<file path="src/rtl/muldiv_unit.sv">
// -----------------------------------------------------------------------------
// muldiv_unit -- iterative RV32M-style multiply / divide unit.
//
// One operation at a time. Multiplies use a shift-add loop and divides use a
// restoring loop, both producing one bit per CALC cycle over XLEN cycles.
// Operands are converted to magnitudes on acceptance and the result is sign
// corrected on the way into DONE. Divide-by-zero and the signed overflow case
// (most-negative / -1) skip the loop and finish in a single cycle.
//
// Ports
//   clk     in   rising-edge clock
//   rst_n   in   asynchronous active-low reset
//   start   in   request a new operation (sampled only in IDLE)
//   funct3  in   000 MUL, 001 MULH, 010 MULHSU, 011 MULHU,
//                100 DIV, 101 DIVU, 110 REM,  111 REMU
//   op_a    in   rs1 operand / dividend
//   op_b    in   rs2 operand / divisor
//   flush   in   abort the in-flight operation (ignored in DONE)
//   busy    out  high while iterating (CALC)
//   done    out  one-cycle pulse, result valid
//   result  out  last completed result, held until overwritten
//   stall   out  pipeline hold request; low in DONE so result is captured
// -----------------------------------------------------------------------------
module muldiv_unit #(
  parameter int XLEN = 32
) (
  input  logic            clk,
  input  logic            rst_n,
  input  logic            start,
  input  logic [2:0]      funct3,
  input  logic [XLEN-1:0] op_a,
  input  logic [XLEN-1:0] op_b,
  input  logic            flush,
  output logic            busy,
  output logic            done,
  output logic [XLEN-1:0] result,
  output logic            stall
);

  localparam int CW = $clog2(XLEN) + 1;
  localparam logic [CW-1:0] CNT_INIT = CW'(XLEN);
  localparam logic [CW-1:0] CNT_LAST = CW'(1);

  typedef enum logic [1:0] {
    S_IDLE = 2'd0,
    S_CALC = 2'd1,
    S_DONE = 2'd2
  } state_t;

  state_t              state_q, state_d;
  logic [CW-1:0]       cnt_q, cnt_d;
  logic [2:0]          op_q, op_d;
  logic                neg_q, neg_d;      // negate result during correction
  logic [2*XLEN-1:0]   acc_q, acc_d;      // product, or {remainder, quotient}
  logic [XLEN-1:0]     opb_q, opb_d;      // multiplicand / divisor magnitude
  logic [XLEN-1:0]     result_q, result_d;

  // ---------------------------------------------------------------------------
  // Operand decode for a new request
  // ---------------------------------------------------------------------------
  logic            signed_a, signed_b, a_neg, b_neg;
  logic [XLEN-1:0] mag_a, mag_b;
  logic            div_zero, div_ovf, bypass;
  logic [XLEN-1:0] bypass_val;

  always_comb begin
    // MULH, MULHSU, DIV, REM treat rs1 as signed; MULH, DIV, REM treat rs2 so.
    signed_a = (funct3 == 3'b001) || (funct3 == 3'b010) ||
               (funct3 == 3'b100) || (funct3 == 3'b110);
    signed_b = (funct3 == 3'b001) || (funct3 == 3'b100) || (funct3 == 3'b110);
    a_neg    = signed_a && op_a[XLEN-1];
    b_neg    = signed_b && op_b[XLEN-1];
    mag_a    = a_neg ? -op_a : op_a;
    mag_b    = b_neg ? -op_b : op_b;

    div_zero = funct3[2] && (op_b == '0);
    // Only the signed forms (DIV, REM) can overflow.
    div_ovf  = funct3[2] && !funct3[0] &&
               (op_a == {1'b1, {(XLEN-1){1'b0}}}) && (op_b == '1);
    bypass   = div_zero || div_ovf;

    // REM/REMU: dividend on zero divisor, 0 on overflow.
    // DIV/DIVU: all ones on zero divisor, the dividend (most negative) on overflow.
    if (funct3[1]) bypass_val = div_zero ? op_a : '0;
    else           bypass_val = div_zero ? '1   : op_a;
  end

  // ---------------------------------------------------------------------------
  // One iteration of the datapath
  // ---------------------------------------------------------------------------
  logic [XLEN:0]     mul_sum;
  logic [XLEN:0]     div_shift, div_diff;
  logic [XLEN-1:0]   div_rem;
  logic              div_bit;
  logic [2*XLEN-1:0] acc_step;

  always_comb begin
    // Shift-add: add multiplicand to the upper half when the current
    // multiplier bit (LSB) is set, then shift the whole register right,
    // keeping the carry as the new MSB.
    mul_sum   = {1'b0, acc_q[2*XLEN-1:XLEN]} + (acc_q[0] ? {1'b0, opb_q} : '0);

    // Restoring divide: bring the next dividend bit into the partial
    // remainder and subtract the divisor if it fits (no borrow).
    div_shift = {acc_q[2*XLEN-1:XLEN], acc_q[XLEN-1]};
    div_diff  = div_shift - {1'b0, opb_q};
    div_bit   = !div_diff[XLEN];
    div_rem   = div_bit ? div_diff[XLEN-1:0] : div_shift[XLEN-1:0];

    if (op_q[2]) acc_step = {div_rem, acc_q[XLEN-2:0], div_bit};
    else         acc_step = {mul_sum, acc_q[XLEN-1:1]};
  end

  // ---------------------------------------------------------------------------
  // Sign correction of the final iteration's value
  // ---------------------------------------------------------------------------
  logic [2*XLEN-1:0] prod_fix;
  logic [XLEN-1:0]   quo_fix, rem_fix, final_val;

  always_comb begin
    prod_fix = neg_q ? -acc_step : acc_step;
    quo_fix  = neg_q ? -acc_step[XLEN-1:0] : acc_step[XLEN-1:0];
    rem_fix  = neg_q ? -acc_step[2*XLEN-1:XLEN] : acc_step[2*XLEN-1:XLEN];
    case (op_q)
      3'b000:                 final_val = prod_fix[XLEN-1:0];
      3'b001, 3'b010, 3'b011: final_val = prod_fix[2*XLEN-1:XLEN];
      3'b100, 3'b101:         final_val = quo_fix;
      default:                final_val = rem_fix;
    endcase
  end

  // ---------------------------------------------------------------------------
  // Next-state logic
  // ---------------------------------------------------------------------------
  // NOTE: every signal assigned here gets a default first so no path can
  // leave it unassigned and infer a latch.
  always_comb begin
    state_d  = state_q;
    cnt_d    = cnt_q;
    op_d     = op_q;
    neg_d    = neg_q;
    acc_d    = acc_q;
    opb_d    = opb_q;
    result_d = result_q;

    case (state_q)
      S_IDLE: begin
        if (start && !flush) begin
          op_d  = funct3;
          // REM takes the dividend's sign; everything else takes the XOR.
          neg_d = (funct3 == 3'b110) ? a_neg : (a_neg ^ b_neg);
          acc_d = {{XLEN{1'b0}}, mag_a};
          opb_d = mag_b;
          cnt_d = CNT_INIT;
          if (bypass) begin
            result_d = bypass_val;
            state_d  = S_DONE;
          end else begin
            state_d  = S_CALC;
          end
        end
      end

      S_CALC: begin
        if (flush) begin
          state_d = S_IDLE;
        end else begin
          acc_d = acc_step;
          cnt_d = cnt_q - CNT_LAST;
          if (cnt_q == CNT_LAST) begin
            result_d = final_val;
            state_d  = S_DONE;
          end
        end
      end

      // Flush does not cancel a result that is already being presented.
      S_DONE:  state_d = S_IDLE;

      default: state_d = S_IDLE;
    endcase
  end

  // ---------------------------------------------------------------------------
  // State registers
  // ---------------------------------------------------------------------------
  // NOTE: sequential state uses non-blocking assignments so every flop
  // samples its _d value from before the edge.
  always_ff @(posedge clk or negedge rst_n) begin
    if (!rst_n) begin
      state_q  <= S_IDLE;
      cnt_q    <= '0;
      op_q     <= '0;
      neg_q    <= 1'b0;
      acc_q    <= '0;
      opb_q    <= '0;
      result_q <= '0;
    end else begin
      state_q  <= state_d;
      cnt_q    <= cnt_d;
      op_q     <= op_d;
      neg_q    <= neg_d;
      acc_q    <= acc_d;
      opb_q    <= opb_d;
      result_q <= result_d;
    end
  end

  // ---------------------------------------------------------------------------
  // Outputs
  // ---------------------------------------------------------------------------
  assign busy   = (state_q == S_CALC);
  assign done   = (state_q == S_DONE);
  assign result = result_q;
  assign stall  = ((state_q == S_IDLE) && start && !flush) || busy;

endmodule

</file>
<file path="config.mk">
export PLATFORM = asap7
export DESIGN_NAME = muldiv_unit
export DESIGN_NICKNAME = d
export VERILOG_FILES = /design/src/rtl/muldiv_unit.sv
export SDC_FILE = /design/constraint.sdc
export NUM_CORES = 1
export LEC_CHECK = 0
export ABC_AREA = 1
export BUFFER_PORTS_ARGS = -buffer_cell BUFx2_ASAP7_75t_R
export CAP_MARGIN = 0
export CORE_AREA = 1.2 1.2 31.4 31.6
export CORNER = BC
export CTS_BUF_LIST = BUFx4_ASAP7_75t_R BUFx8_ASAP7_75t_R
export CTS_CLUSTER_DIAMETER = 20
export CTS_CLUSTER_SIZE = 28
export DETAILED_ROUTE_END_ITERATION = 16
export DIE_AREA = 0 0 32.6 32.8
export HOLD_SLACK_MARGIN = 8.0
export SLEW_MARGIN = 20
export SYNTH_ARGS = -nofsm -noshare
export SYNTH_HDL_FRONTEND = slang
export SYNTH_SLANG_ARGS = --single-unit
</file>
<file path="constraint.sdc">
# times in ps, capacitances in fF
create_clock -name clk -period 900 [get_ports clk]
set_clock_uncertainty 10 [all_clocks]
set_input_delay 135 -clock clk [delete_from_list [all_inputs] [get_ports clk]]
set_output_delay 135 -clock clk [all_outputs]
set_load 10 [all_outputs]
</file>
# --- Word-level counts from Yosys, hierarchy flattened ---
# Cells that the tools add are included.
op_classes:
  bitwise_logic: 1
  addsub: 8
  eq_ne: 19
  n_reduce_logical: 29
  n_mux: 29
ops:
  columns: ["cell", "n"]
  rows:
  - ["32-bit two-way mux", 13]
  - ["64-bit two-way mux", 4]
  - ["32-bit negator", 4]
  - ["64-bit case mux with 2 select lines", 1]
  - ["32-bit case mux with 3 select lines", 1]
  - ["32-bit equality test (second input constant)", 2]
  - ["64-bit negator", 1]
  - ["32-bit case mux with 2 select lines", 1]
  - ["32-bit by 32-bit adder with 33-bit output", 1]
  - ["33-bit by 32-bit subtractor with 33-bit output", 1]
  - ["32-bit zero test", 1]
  - ["3-bit equality test (second input constant)", 4]
  - ["6-bit two-way mux", 2]
  - ["6-bit case mux with 2 select lines", 1]
  - ["3-bit by 2-bit equality test with 1-bit output (second input constant)", 3]
  - ["1-bit logical AND", 9]
  - ["2-bit two-way mux", 4]
  - ["1-bit logical OR", 7]
  - ["3-bit by 1-bit equality test with 1-bit output (second input constant)", 2]
  - ["6-bit by 1-bit equality test with 1-bit output (second input constant)", 1]
  - ["2-bit != test (second input constant)", 3]
  - ["6-bit by 1-bit subtractor with 6-bit output (second input constant)", 1]
  - ["5-bit AND reduction", 1]
  - ["2-bit case mux with 2 select lines", 1]
  - ["14 further kinds", 17]
word_totals:
  wordCells: 93
  output_inout_bits: 35
  reg_bits: 140
  input_bits: 71

# --- Depth between registers and ports, before layout ---
# Gate-level depths: netlist of the first run.
logic_depth:
  ltp_word: 9
  mapped_depth: 26
  ltp_nobuf: 24

# --- Least setup slack after synthesis of the first run ---
# OpenSTA, ideal clock, no wires.
synth_timing:
  kind: "input port to flip-flop"
  start: "input op_a[1]"
  end: "register result_q[0], in the netlist result[0]"
  arrival_time_ps: 473.1
  stages: 17
  setup_time_ps: 15.1
  slack_ps: 401.8
  n_path_buf: 1
  path_cell_list: "INVx1 -> AND3x1 -> AND3x1 -> AND3x1 -> AND4x1 -> AND2x2 -> AND3x1 -> NAND2x1 -> NOR2x1 -> NAND3x1 -> NOR2x1 -> NAND2x1 -> AO31x2 -> BUFx2 -> INVx1 -> NAND2x1 -> OAI21x1"
synth_via:
  elab_chain_cells: 6
synth_rtl:
  columns: ["element", "line", "source"]
  rows:
  - ["start, declared", "31", "input logic [XLEN-1:0] op_a,"]
  - ["32-bit equality test", "79", "(op_a == {1'b1, {(XLEN-1){1'b0}}}) && (op_b == '1);"]
  - ["1-bit logical AND", "78", "div_ovf = funct3[2] && !funct3[0] &&"]
  - ["1-bit logical AND", "79", null]
  - ["1-bit logical OR", "80", "bypass = div_zero || div_ovf;"]
  - ["2-bit != test (no source line)", null, null]
  - ["5-bit AND reduction (no source line)", null, null]
  - ["end signal, assigned", "205", "result_q <= result_d;"]
  - ["end, declared", "56", "logic [XLEN-1:0] result_q, result_d;"]
# No other way between the ends.
# A chain may end at the register's enable or synchronous reset.

# --- Worst setup path in the final report of the first run ---
layout_timing:
  start: "register opb_q[1]"
  end: "register result_q[29], in the netlist result[29]"
layout_via:
  elab_chain_cells: 9
layout_rtl:
  columns: ["element", "line", "source"]
  rows:
  - ["start, declared", "55", "logic [XLEN-1:0] opb_q, opb_d;"]
  - ["start signal, assigned", "204", "opb_q <= opb_d;"]
  - ["33-bit by 32-bit subtractor with 33-bit output / 32-bit two-way mux (equally long branches)", "106, 101", null]
  - ["32-bit two-way mux (tied with other cells)", "108", "div_rem = div_bit ? div_diff[XLEN-1:0] : div_shift[XLEN-1:0];"]
  - ["64-bit two-way mux *", "110", "if (op_q[2]) acc_step = {div_rem, acc_q[XLEN-2:0], div_bit};"]
  - ["64-bit negator (tied with other cells)", "121", "prod_fix = neg_q ? -acc_step : acc_step;"]
  - ["64-bit two-way mux (tied with other cells)", "121", null]
  - ["32-bit case mux with 3 select lines *", "124", "case (op_q)"]
  - ["32-bit two-way mux *", "170", "if (cnt_q == CNT_LAST) begin"]
  - ["32-bit two-way mux *", "165", "if (flush) begin"]
  - ["32-bit case mux with 2 select lines *", "146", "case (state_q)"]
# Every way passes the cells marked *; elsewhere a longest branch is shown, timed or not. The select of a mux whose other input is x is not followed.

==> flow_summary.yaml, run 1 <==
floorplan:
  design.core.area_um2: 911.2
  ios: 106
  dieArea_um2: 1069
  dieHeight_um: 32.80
  start_util_pct: 34.61
  die_x_um: 32.60
  row_count: 112
power_and_ir_drop:
  vdd_drop_max_v: 0.004287
  switching_share_pct: 58.37
  power.density_nw_per_um2: 13820
  p_switching_w: 0.002698
  p_seq_share_pct: 11.7
  p_clk_share_pct: 4.8
  power_leakage_nw: 187.6
  p_int_w: 0.001924
  p_total_w: 0.004622
  combinationalPowerShare_pct: 83.5
sta:
  setup_viol: 0
  tightest_slew_ps: 212.1
  relSlewSlack_pct: 33.72
  rsz0062_at_grt: "false"
  setup_ws_ps: 284.4
  period_minus_slack_ps: 615.6
  drv_slew: 0
  clock.fmax_mhz: 1625
  min_period_over_period_pct: 68.40
  tns_ps: 0
  hold_viol: 0
clock_tree:
  postCtsSetupRepairBufs: 0
  cts_resized: 0
  clock_path_buffers: 2
  worstSkewPairLatency_ps: 54
  numCtsBuffers: 17
  cts_root_buf: "BUFx8"
  ctsHoldBuffers: 0
  h-tree-depth: 4
  cts_sinks: 140
  clkTransAtPathRegs_ps: 15
  cts_tree: "built"
critical_path:
  crit_slowest_cell: "NAND2x2"
  end_kind: "flip-flop"
  crit_family: "simple AND/OR/NAND/NOR gates"
  cp_common_cell: "OAI21x1"
  crit_type: "reg2reg"
  cp_cell_sequence: "INVx1, FAx1, INVx1, NOR2x1, OAI21x1, OAI21x1, NAND2x1, AOI21x1, OAI21x1, NAND2x2, NAND2x1, AOI21x1, NAND3x2, NOR2x2, NAND2x2, NAND2x2, NOR2x2, NOR2x2, INVx1, OAI21x1, OAI21x1, NAND2x1"
  crit_arrival_ps: 645
  start_kind: "flip-flop"
  cpPeakStageDelay_ps: 74
  crit_required_ps: 930
  path_max_fanout: 32
  path_buf_inv: 3
job:
  drv_cap: 0
cells_and_area:
  layout.nets: 3090
  diodes: 0
  stdcell_count: 3311
  area_growth_pct: 6.066
  drive_above_1_share_pct: 20.46
grt:
  gr-total-overflow: 0
  grt_use_total_pct: 10.20
  grt_pass1_wl_um: 13300
  grt_pass1_vias: 21403
  grt_max_degree: 68
placed_design:
  io_buffers: 105
  hpwl_um: 7594
  gp_congestion: 0.6183
  place_inst: 3279
  place_ws_ps: 284.0
yosys:
  yosys_warnings: 1
  syn-cell-area_um2: 315.4
  async_flop_share_pct: 100.0
  netlist_instances: 2865
  yosys.area.top_type: "DFFASRHQNx1"
  synth_area_leaders: "DFFASRHQNx1 17%, NOR2x1 10%, AOI21x1 10%"
  yosysTopAreaCellShare_pct: 16.83
  syn_area_per_cell_um2: 0.1101
  ys_seq_area_share_pct: 16.83
  yosysUniqueCellTypes: 45
  ys_seq_elements: 140
  ys.flop_type: "DFFASRHQNx1"
worst_hold_path:
  hp-class: "reg2reg"
route:
  drt_first_pass_iters: 4
  postRouteAntennaNets: 0
  num_vias: 25338
  drt_wl_total_um: 9172
  drc: 0
  first_iter_violations: 450
  viasPerCell: 7.653
  wl_per_cell_um: 2.770
outcome:
  status: "finished, final reports clean"
==> through the flow <==
step | hold WS (ps) | util (%) | area, µm²
6_report | 29.40 | 36.71 | 334.5
3_5_place_dp | 29.64 | 36.01 | 328.1
2_1_floorplan | 26.83 | - | 321.4
4_1_cts | 29.82 | 36.71 | 334.5
3_3_place_gp | 29.53 | 36.01 | 328.1
5_1_grt | 30.78 | 36.71 | 334.5
==> worst paths after layout <==
kind,from,to,slack (ps),cells after the start
setup / recovery,opb_q[1],result[29],284,22
hold / removal,acc_q[17],acc_q[17],29,1
setup reg to reg,opb_q[1],result[29],284,22
hold reg to reg,acc_q[17],acc_q[17],29,1
max in group asynchronous,rst_n,acc_q[7],684,2
min in group asynchronous,rst_n,acc_q[62],82,1
==> kinds of logic after synthesis <==
kind of cell               synth area share, %
other                                  0.01387
AOI/OAI and AO/OA                        33.14
and+or+nand+nor                          32.50
buffers and inverters                    9.006
DFF                                      16.83
adders and majority gates               0.4623
xor gates and xnor gates                 8.049
==> registers in the layout, summed over array words and instances, names as in the netlist <==
register,count
acc_q,64
opb_q,32
result,32
cnt_q,6
op_q,3
state_q,2
neg_q,1
==> layer usage <==
layer  routed length, µm  vias to the layer above  global-route usage (%)
M7                     0                        -                       0
M6                     3                        0                       0
M5                   176                        2                   1.826
M4                   900                      143                   2.500
M3                  4404                     1444                   20.11
M2                  3686                    14251                   25.10
M1                     -                     9498                       -
==> layout make-up <==
| class | instances | area, µm² |
|---|---|---|
| clock buffer | 17 | 2.974 |
| clock inverter | 15 | 3.397 |
| fill | 4817 | 576.7 |
| inverter | 393 | 17.50 |
| multi-input combinational | 2203 | 234.0 |
| sequential | 140 | 53.07 |
| tap | 281 | 8.194 |
| tie | 140 | 6.124 |
| timing repair buffer | 122 | 9.273 |
==> synth_stat cells, types with 4 or more instances <==
library cell / number
XOR2x2: 128
NOR3x1: 28
NOR2x1: 374
NOR2x2: 11
NAND2x1: 361
AND2x2: 136
AND5x1: 5
BUFx6f: 8
AO32x1: 4
OR5x1: 6
OAI21x1: 260
OA21x2: 84
NAND3x2: 4
NAND2x2: 17
AOI21x1: 273
OR2x2: 18
NAND3x1: 30
AO221x1: 5
AND4x1: 10
OR4x1: 5
OAI22x1: 23
BUFx3: 22
INVx1: 377
OA211x2: 7
OR3x1: 15
AO31x2: 4
DFFASRHQNx1: 140
XNOR2x2: 27
AND3x1: 69
MAJx2: 8
BUFx2: 91
AO22x1: 35
AO21x1: 241
INVx2: 15
==> worst reg2reg max path: stages, from the launching register on <==
cell and delay, ps:
DFFASRHQNx1 68, INVx1 29, FAx1 43, INVx1 20, NOR2x1 12, OAI21x1 9
OAI21x1 19, NAND2x1 11, AOI21x1 18, OAI21x1 23, NAND2x2 75, NAND2x1 41
AOI21x1 53, NAND3x2 21, NOR2x2 15, NAND2x2 11, NAND2x2 25, NOR2x2 26
NOR2x2 24, INVx1 18, OAI21x1 14, OAI21x1 8, NAND2x1 9
==> power groups by stage <==
stage	sequential [W]	combinational (W)	clock [W]
after floorplan	0.000466	0.00345	0
after global placement	0.000543	0.00381	0
after detailed placement	0.000543	0.00382	0
after CTS	0.000537	0.00383	0.000226
after global routing	0.000547	0.00399	0.000235
final	0.000540	0.00386	0.000223
==> cell usage in the layout (no fill, tap or decap), types with 23 or more instances in the layout <==
| cell | n |
|---|---|
| BUFx2 | 104 |
| NOR3x1 | 28 |
| INVx1 | 374 |
| DFFASRHQNx1 | 140 |
| NOR2x1 | 372 |
| TIEHIx1 | 140 |
| XNOR2x2 | 27 |
| XOR2x2 | 128 |
| AND3x1 | 69 |
| AO21x1 | 241 |
| AOI21x1 | 273 |
| OA21x2 | 84 |
| NAND2x1 | 361 |
| NAND3x1 | 30 |
| OAI21x1 | 260 |
| AO22x1 | 35 |
| AND2x2 | 136 |
| OAI22x1 | 23 |
Note: power is estimated with default switching activity, not from simulation.
==> run 2, diff against run 1 <==
clock period = 585 ps   (was 900 ps; I/O delays follow)
==> run 2 against run 1 <==
Compared with the run above: register-to-register slack worse by 250 ps; critical path type unchanged; setup slack worse by 250 ps; flip-flop and latch count stayed put; maximum frequency is 12% higher; sequential share of layout area hardly changed; critical path depth is 1 higher.
==> flow_summary.yaml, run 2 (synthesis gave the netlist of run 1 again) <==
grt:
  grt_pass1_vias: 21777
  grt_use_total_pct: 10.34
  grt_pass1_wl_um: 13510
  use_m4_pct: 2.329
  use_m2_pct: 25.21
  grt_max_degree: 82
  busiest_layer: "M2"
  grtUsagem3_pct: 21.04
  gr-total-overflow: 0
cells_and_area:
  largest_reg_flops: 64
  layout.nets: 3112
  stdcell_count: 3332
  area_growth_pct: 6.223
  final_common_cell: "INVx1"
  drive_above_1_share_pct: 21.01
  final_cell_mix: "374 x INVx1, 372 x NOR2x1, 361 x NAND2x1"
  final_util_pct: 36.76
  regMostFlops: "acc_q"
  diodes: 0
critical_path:
  cp_common_cell: "OAI21x1"
  start_kind: "flip-flop"
  path_max_fanout: 19
  crit_type: "reg2reg"
  r2r_cells: 23
  reg2reg_from: "acc_q[31]"
  end_kind: "flip-flop"
  crit_slowest_cell: "DFFASRHQNx1"
  crit_required_ps: 614
  crit_family: "compound AO/OA/AOI/OAI gates"
  worst_r2r_endpoint: "result[29]"
  r2r_setup_slack_ps: 35
  crit_arrival_ps: 579
  cp_cell_sequence: "INVx1, NOR2x1, FAx1, INVx1, NOR2x1, OAI21x1, OAI21x1, NAND2x1, AOI21x1, OAI21x1, NAND2x2, BUFx3, OAI21x1, OAI21x1, NOR2x1, NAND2x1, OA21x2, AOI21x1, INVx2, OAI21x1, AOI21x1, OAI21x1, NAND2x1"
  cpPeakStageDelay_ps: 56
  path_buf_inv: 4
sta:
  rsz0062_at_grt: "false"
  clock.fmax_mhz: 1820
  min_period_over_period_pct: 93.94
  setup_ws_ps: 35.47
  setup_viol: 0
  tns_ps: 0
  relSlewSlack_pct: 28.26
  hold_viol: 0
  tightest_slew_ps: 229.6
  period_minus_slack_ps: 549.5
  drv_slew: 0
placed_design:
  place_inst: 3300
  gp_congestion: 0.6241
  place_ws_ps: 51.01
  io_buffers: 105
  hpwl_um: 7836
power_and_ir_drop:
  vdd_drop_max_v: 0.005190
  power_leakage_nw: 189.4
  p_seq_share_pct: 11.6
  power.density_nw_per_um2: 21360
  switching_share_pct: 58.31
  combinationalPowerShare_pct: 83.9
  p_int_w: 0.002983
  p_clk_share_pct: 4.5
  p_switching_w: 0.004172
clock_tree:
  cts_resized: 0
  numCtsBuffers: 17
  h-tree-depth: 4
  postCtsSetupRepairBufs: 0
  cts_root_buf: "BUFx8"
  cts_sinks: 140
  ctsHoldBuffers: 0
  clkTransAtPathRegs_ps: 14
  clock_path_buffers: 2
  worstSkewPairLatency_ps: 55
  cts_tree: "built"
floorplan:
  dieHeight_um: 32.80
  design.core.area_um2: 911.2
  dieArea_um2: 1069
  row_count: 112
  die_x_um: 32.60
  start_util_pct: 34.61
  ios: 106
route:
  first_iter_violations: 440
  wl_per_cell_um: 2.813
  num_vias: 25801
  drc: 0
  drt_first_pass_iters: 4
  viasPerCell: 7.743
  drt_wl_total_um: 9374
  postRouteAntennaNets: 0
job:
  drv_cap: 0
outcome:
  status: "finished, final reports clean"
worst_hold_path:
  hp-class: "in2async"
[run 2: changes by cell type in the layout (fill, tap and decap cells not counted), sizes merged]
| cell | previous run | this run |
|---|---|---|
| INV | 400 | 404 |
| CKINVDC | 8 | 1 |
| BUF | 139 | 163 |
[run 2: per-layer routing]
metal / vias to the layer above / wire (µm)
M4: 127 / 835
M5: 2 / 137
M3: 1510 / 4616
M6: 0 / 0
M2: 14619 / 3784
M1: 9543 / -
M7: - / 0
[run 2: area by class of cell]
type / instances / area, µm²
repair buffers: 144 / 11.61
fillers: 4876 / 576.2
flip-flops and latches: 140 / 53.07
tie cells: 140 / 6.124
clock buffers: 19 / 3.251
well taps: 281 / 8.194
multi-input cells: 2203 / 234.0
inverters: 393 / 17.50
clock inverters: 12 / 1.283
[run 2: power by group through the flow]
stage               Combinational (W)  Sequential (W)  Clock, W
floorplan                     0.00531        0.000716         0
global route                  0.00619        0.000843  0.000337
global placement              0.00593        0.000836         0
CTS                           0.00595        0.000828  0.000324
finish                        0.00600        0.000833  0.000321
detailed placement            0.00594        0.000836         0
[run 2: worst max-delay path by stage]
stage	from	to	slack [ps]	cells after the start
2_1_floorplan	acc_q[31]	result[27]	130	24
3_3_place_gp	acc_q[31]	result[21]	58	22
3_5_place_dp	acc_q[31]	result[29]	51	23
4_1_cts	acc_q[31]	result[29]	49	23
5_1_grt	acc_q[31]	result[29]	17	23
6_report	acc_q[31]	result[29]	35	23
[run 2: metrics by stage]
stage,area (µm²),hold WS (ps),power [W]
finish,335.0,24.19,0.007155
global route,335.0,20.29,0.007369
detailed placement,330.1,28.83,0.006775
CTS,334.7,19.07,0.007101
global placement,330.1,28.49,0.006769
floorplan,321.4,26.83,0.006025
==> run 3, diff against run 2 <==
GPL_TIMING_DRIVEN = 0   (was not set)
==> run 3 against run 2 <==
Compared with the run above: via count up 2.0%; maximum frequency is 2.0% higher; global-route usage grew 0.69 points; critical path type unchanged.
==> flow_summary.yaml, run 3 (synthesis gave the netlist of run 1 again) <==
floorplan:
  dieArea_um2: 1069
  ios: 106
  row_count: 112
  dieHeight_um: 32.80
  design.core.area_um2: 911.2
  start_util_pct: 34.61
  die_x_um: 32.60
critical_path:
  cp_common_cell: "OAI21x1"
  crit_slowest_cell: "DFFASRHQNx1"
  cp_cell_sequence: "INVx1, NOR2x1, FAx1, INVx1, NOR2x1, OAI21x1, OAI21x1, NAND2x1, AOI21x1, OAI21x1, NAND2x2, BUFx12f, BUFx12f, NOR3x1, OAI21x1, NOR2x1, NAND2x1, NOR2x1, NAND2x1, OAI21x1, AND2x2, OAI21x1, OAI21x1, NAND2x1"
  end_kind: "flip-flop"
  crit_type: "reg2reg"
  reg2reg_from: "acc_q[31]"
  worst_r2r_endpoint: "result[27]"
  start_kind: "flip-flop"
  crit_family: "simple AND/OR/NAND/NOR gates"
  crit_arrival_ps: 571
  path_buf_inv: 4
  path_max_fanout: 10
  crit_required_ps: 617
  r2r_cells: 24
  r2r_setup_slack_ps: 46
  cpPeakStageDelay_ps: 58
clock_tree:
  cts_tree: "built"
  cts_sinks: 140
  ctsHoldBuffers: 0
  numCtsBuffers: 17
  cts_resized: 0
  clkTransAtPathRegs_ps: 13
  cts_root_buf: "BUFx8"
  worstSkewPairLatency_ps: 59
  postCtsSetupRepairBufs: 0
  h-tree-depth: 4
  clock_path_buffers: 2
route:
  viasPerCell: 7.694
  num_vias: 26329
  drt_wl_total_um: 10020
  drt_first_pass_iters: 4
  postRouteAntennaNets: 0
  first_iter_violations: 393
  drc: 0
  wl_per_cell_um: 2.928
sta:
  setup_viol: 0
  tns_ps: 0
  hold_viol: 0
  rsz0062_at_grt: "false"
  clock.fmax_mhz: 1857
  period_minus_slack_ps: 538.6
  min_period_over_period_pct: 92.07
  drv_slew: 0
  relSlewSlack_pct: 52.18
  tightest_slew_ps: 153.0
grt:
  grt_use_total_pct: 11.04
  grt_pass1_vias: 22216
  grt_max_degree: 60
  gr-total-overflow: 0
  grt_pass1_wl_um: 14150
placed_design:
  gp_congestion: 0.6488
  io_buffers: 103
  hpwl_um: 8537
cells_and_area:
  diodes: 0
  regMostFlops: "acc_q"
  area_growth_pct: 8.687
  largest_reg_flops: 64
  final_cell_mix: "377 x INVx1, 374 x NOR2x1, 361 x NAND2x1"
  drive_above_1_share_pct: 23.11
  final_common_cell: "INVx1"
  layout.nets: 3201
  fill_cells: 4891
  final_util_pct: 37.62
job:
  drv_cap: 0
worst_hold_path:
  hold_depth: 1
  hp-class: "reg2reg"
  hold_start: "result[16]"
  hold_path_end: "result[16]"
outcome:
  status: "finished, final reports clean"
power_and_ir_drop:
  power_leakage_nw: 195.5
  power.density_nw_per_um2: 21360
  vdd_drop_max_v: 0.005986
==> run 3: per-layer routing <==
layer  GRT usage [%]  wire length, µm
M4             3.012             1085
M7                 0                0
M3             22.27             4832
M2             26.44             3906
M6                 0                0
M5             1.804              197
==> run 3: report_power, final <==
part / leakage (nW) / switching, W / total [W] / internal [W]
Combinational: 176 / 0.00396 / 0.00625 / 0.00229
Sequential: 15.8 / 0.000161 / 0.000741 / 0.000580
Clock: 3.80 / 0.000162 / 0.000329 / 0.000167
==> run 3: final cells by class <==
cell class	count	area (µm²)	area share (%)
multi-input combinational	2203	233.8	68.22
clock buffer	21	3.528	1.029
tie	140	6.124	1.787
tap	281	8.194	2.391
clock inverter	11	1.414	0.4126
buffer	128	10.95	3.195
timing repair buffer	105	8.179	2.386
sequential	140	53.07	15.48
inverter	393	17.45	5.092
==> run 3: worst max-delay path by stage <==
stage / depth (start not counted) / start / to / slack [ps]
after global routing: 24 / acc_q[31] / result[27] / 32
after global placement: 24 / acc_q[31] / result[27] / 59
after CTS: 24 / acc_q[31] / result[27] / 55
final: 24 / acc_q[31] / result[27] / 46
after detailed placement: 24 / acc_q[31] / result[27] / 58
after floorplan: 24 / acc_q[31] / result[27] / 130
==> run 3: per-stage QoR <==
step	total power, W	worst slack, ps	instances	hold slack [ps]	instance area (µm²)
after floorplan	0.006025	130.4	3004	26.83	321.4
after global placement	0.006915	59.05	3388	28.37	337.1
after detailed placement	0.006930	57.53	3390	28.75	337.8
after CTS	0.007265	54.99	3422	28.96	342.7
after global routing	0.007530	31.87	3422	30.78	342.7
final	0.007321	46.39	3422	29.05	342.7
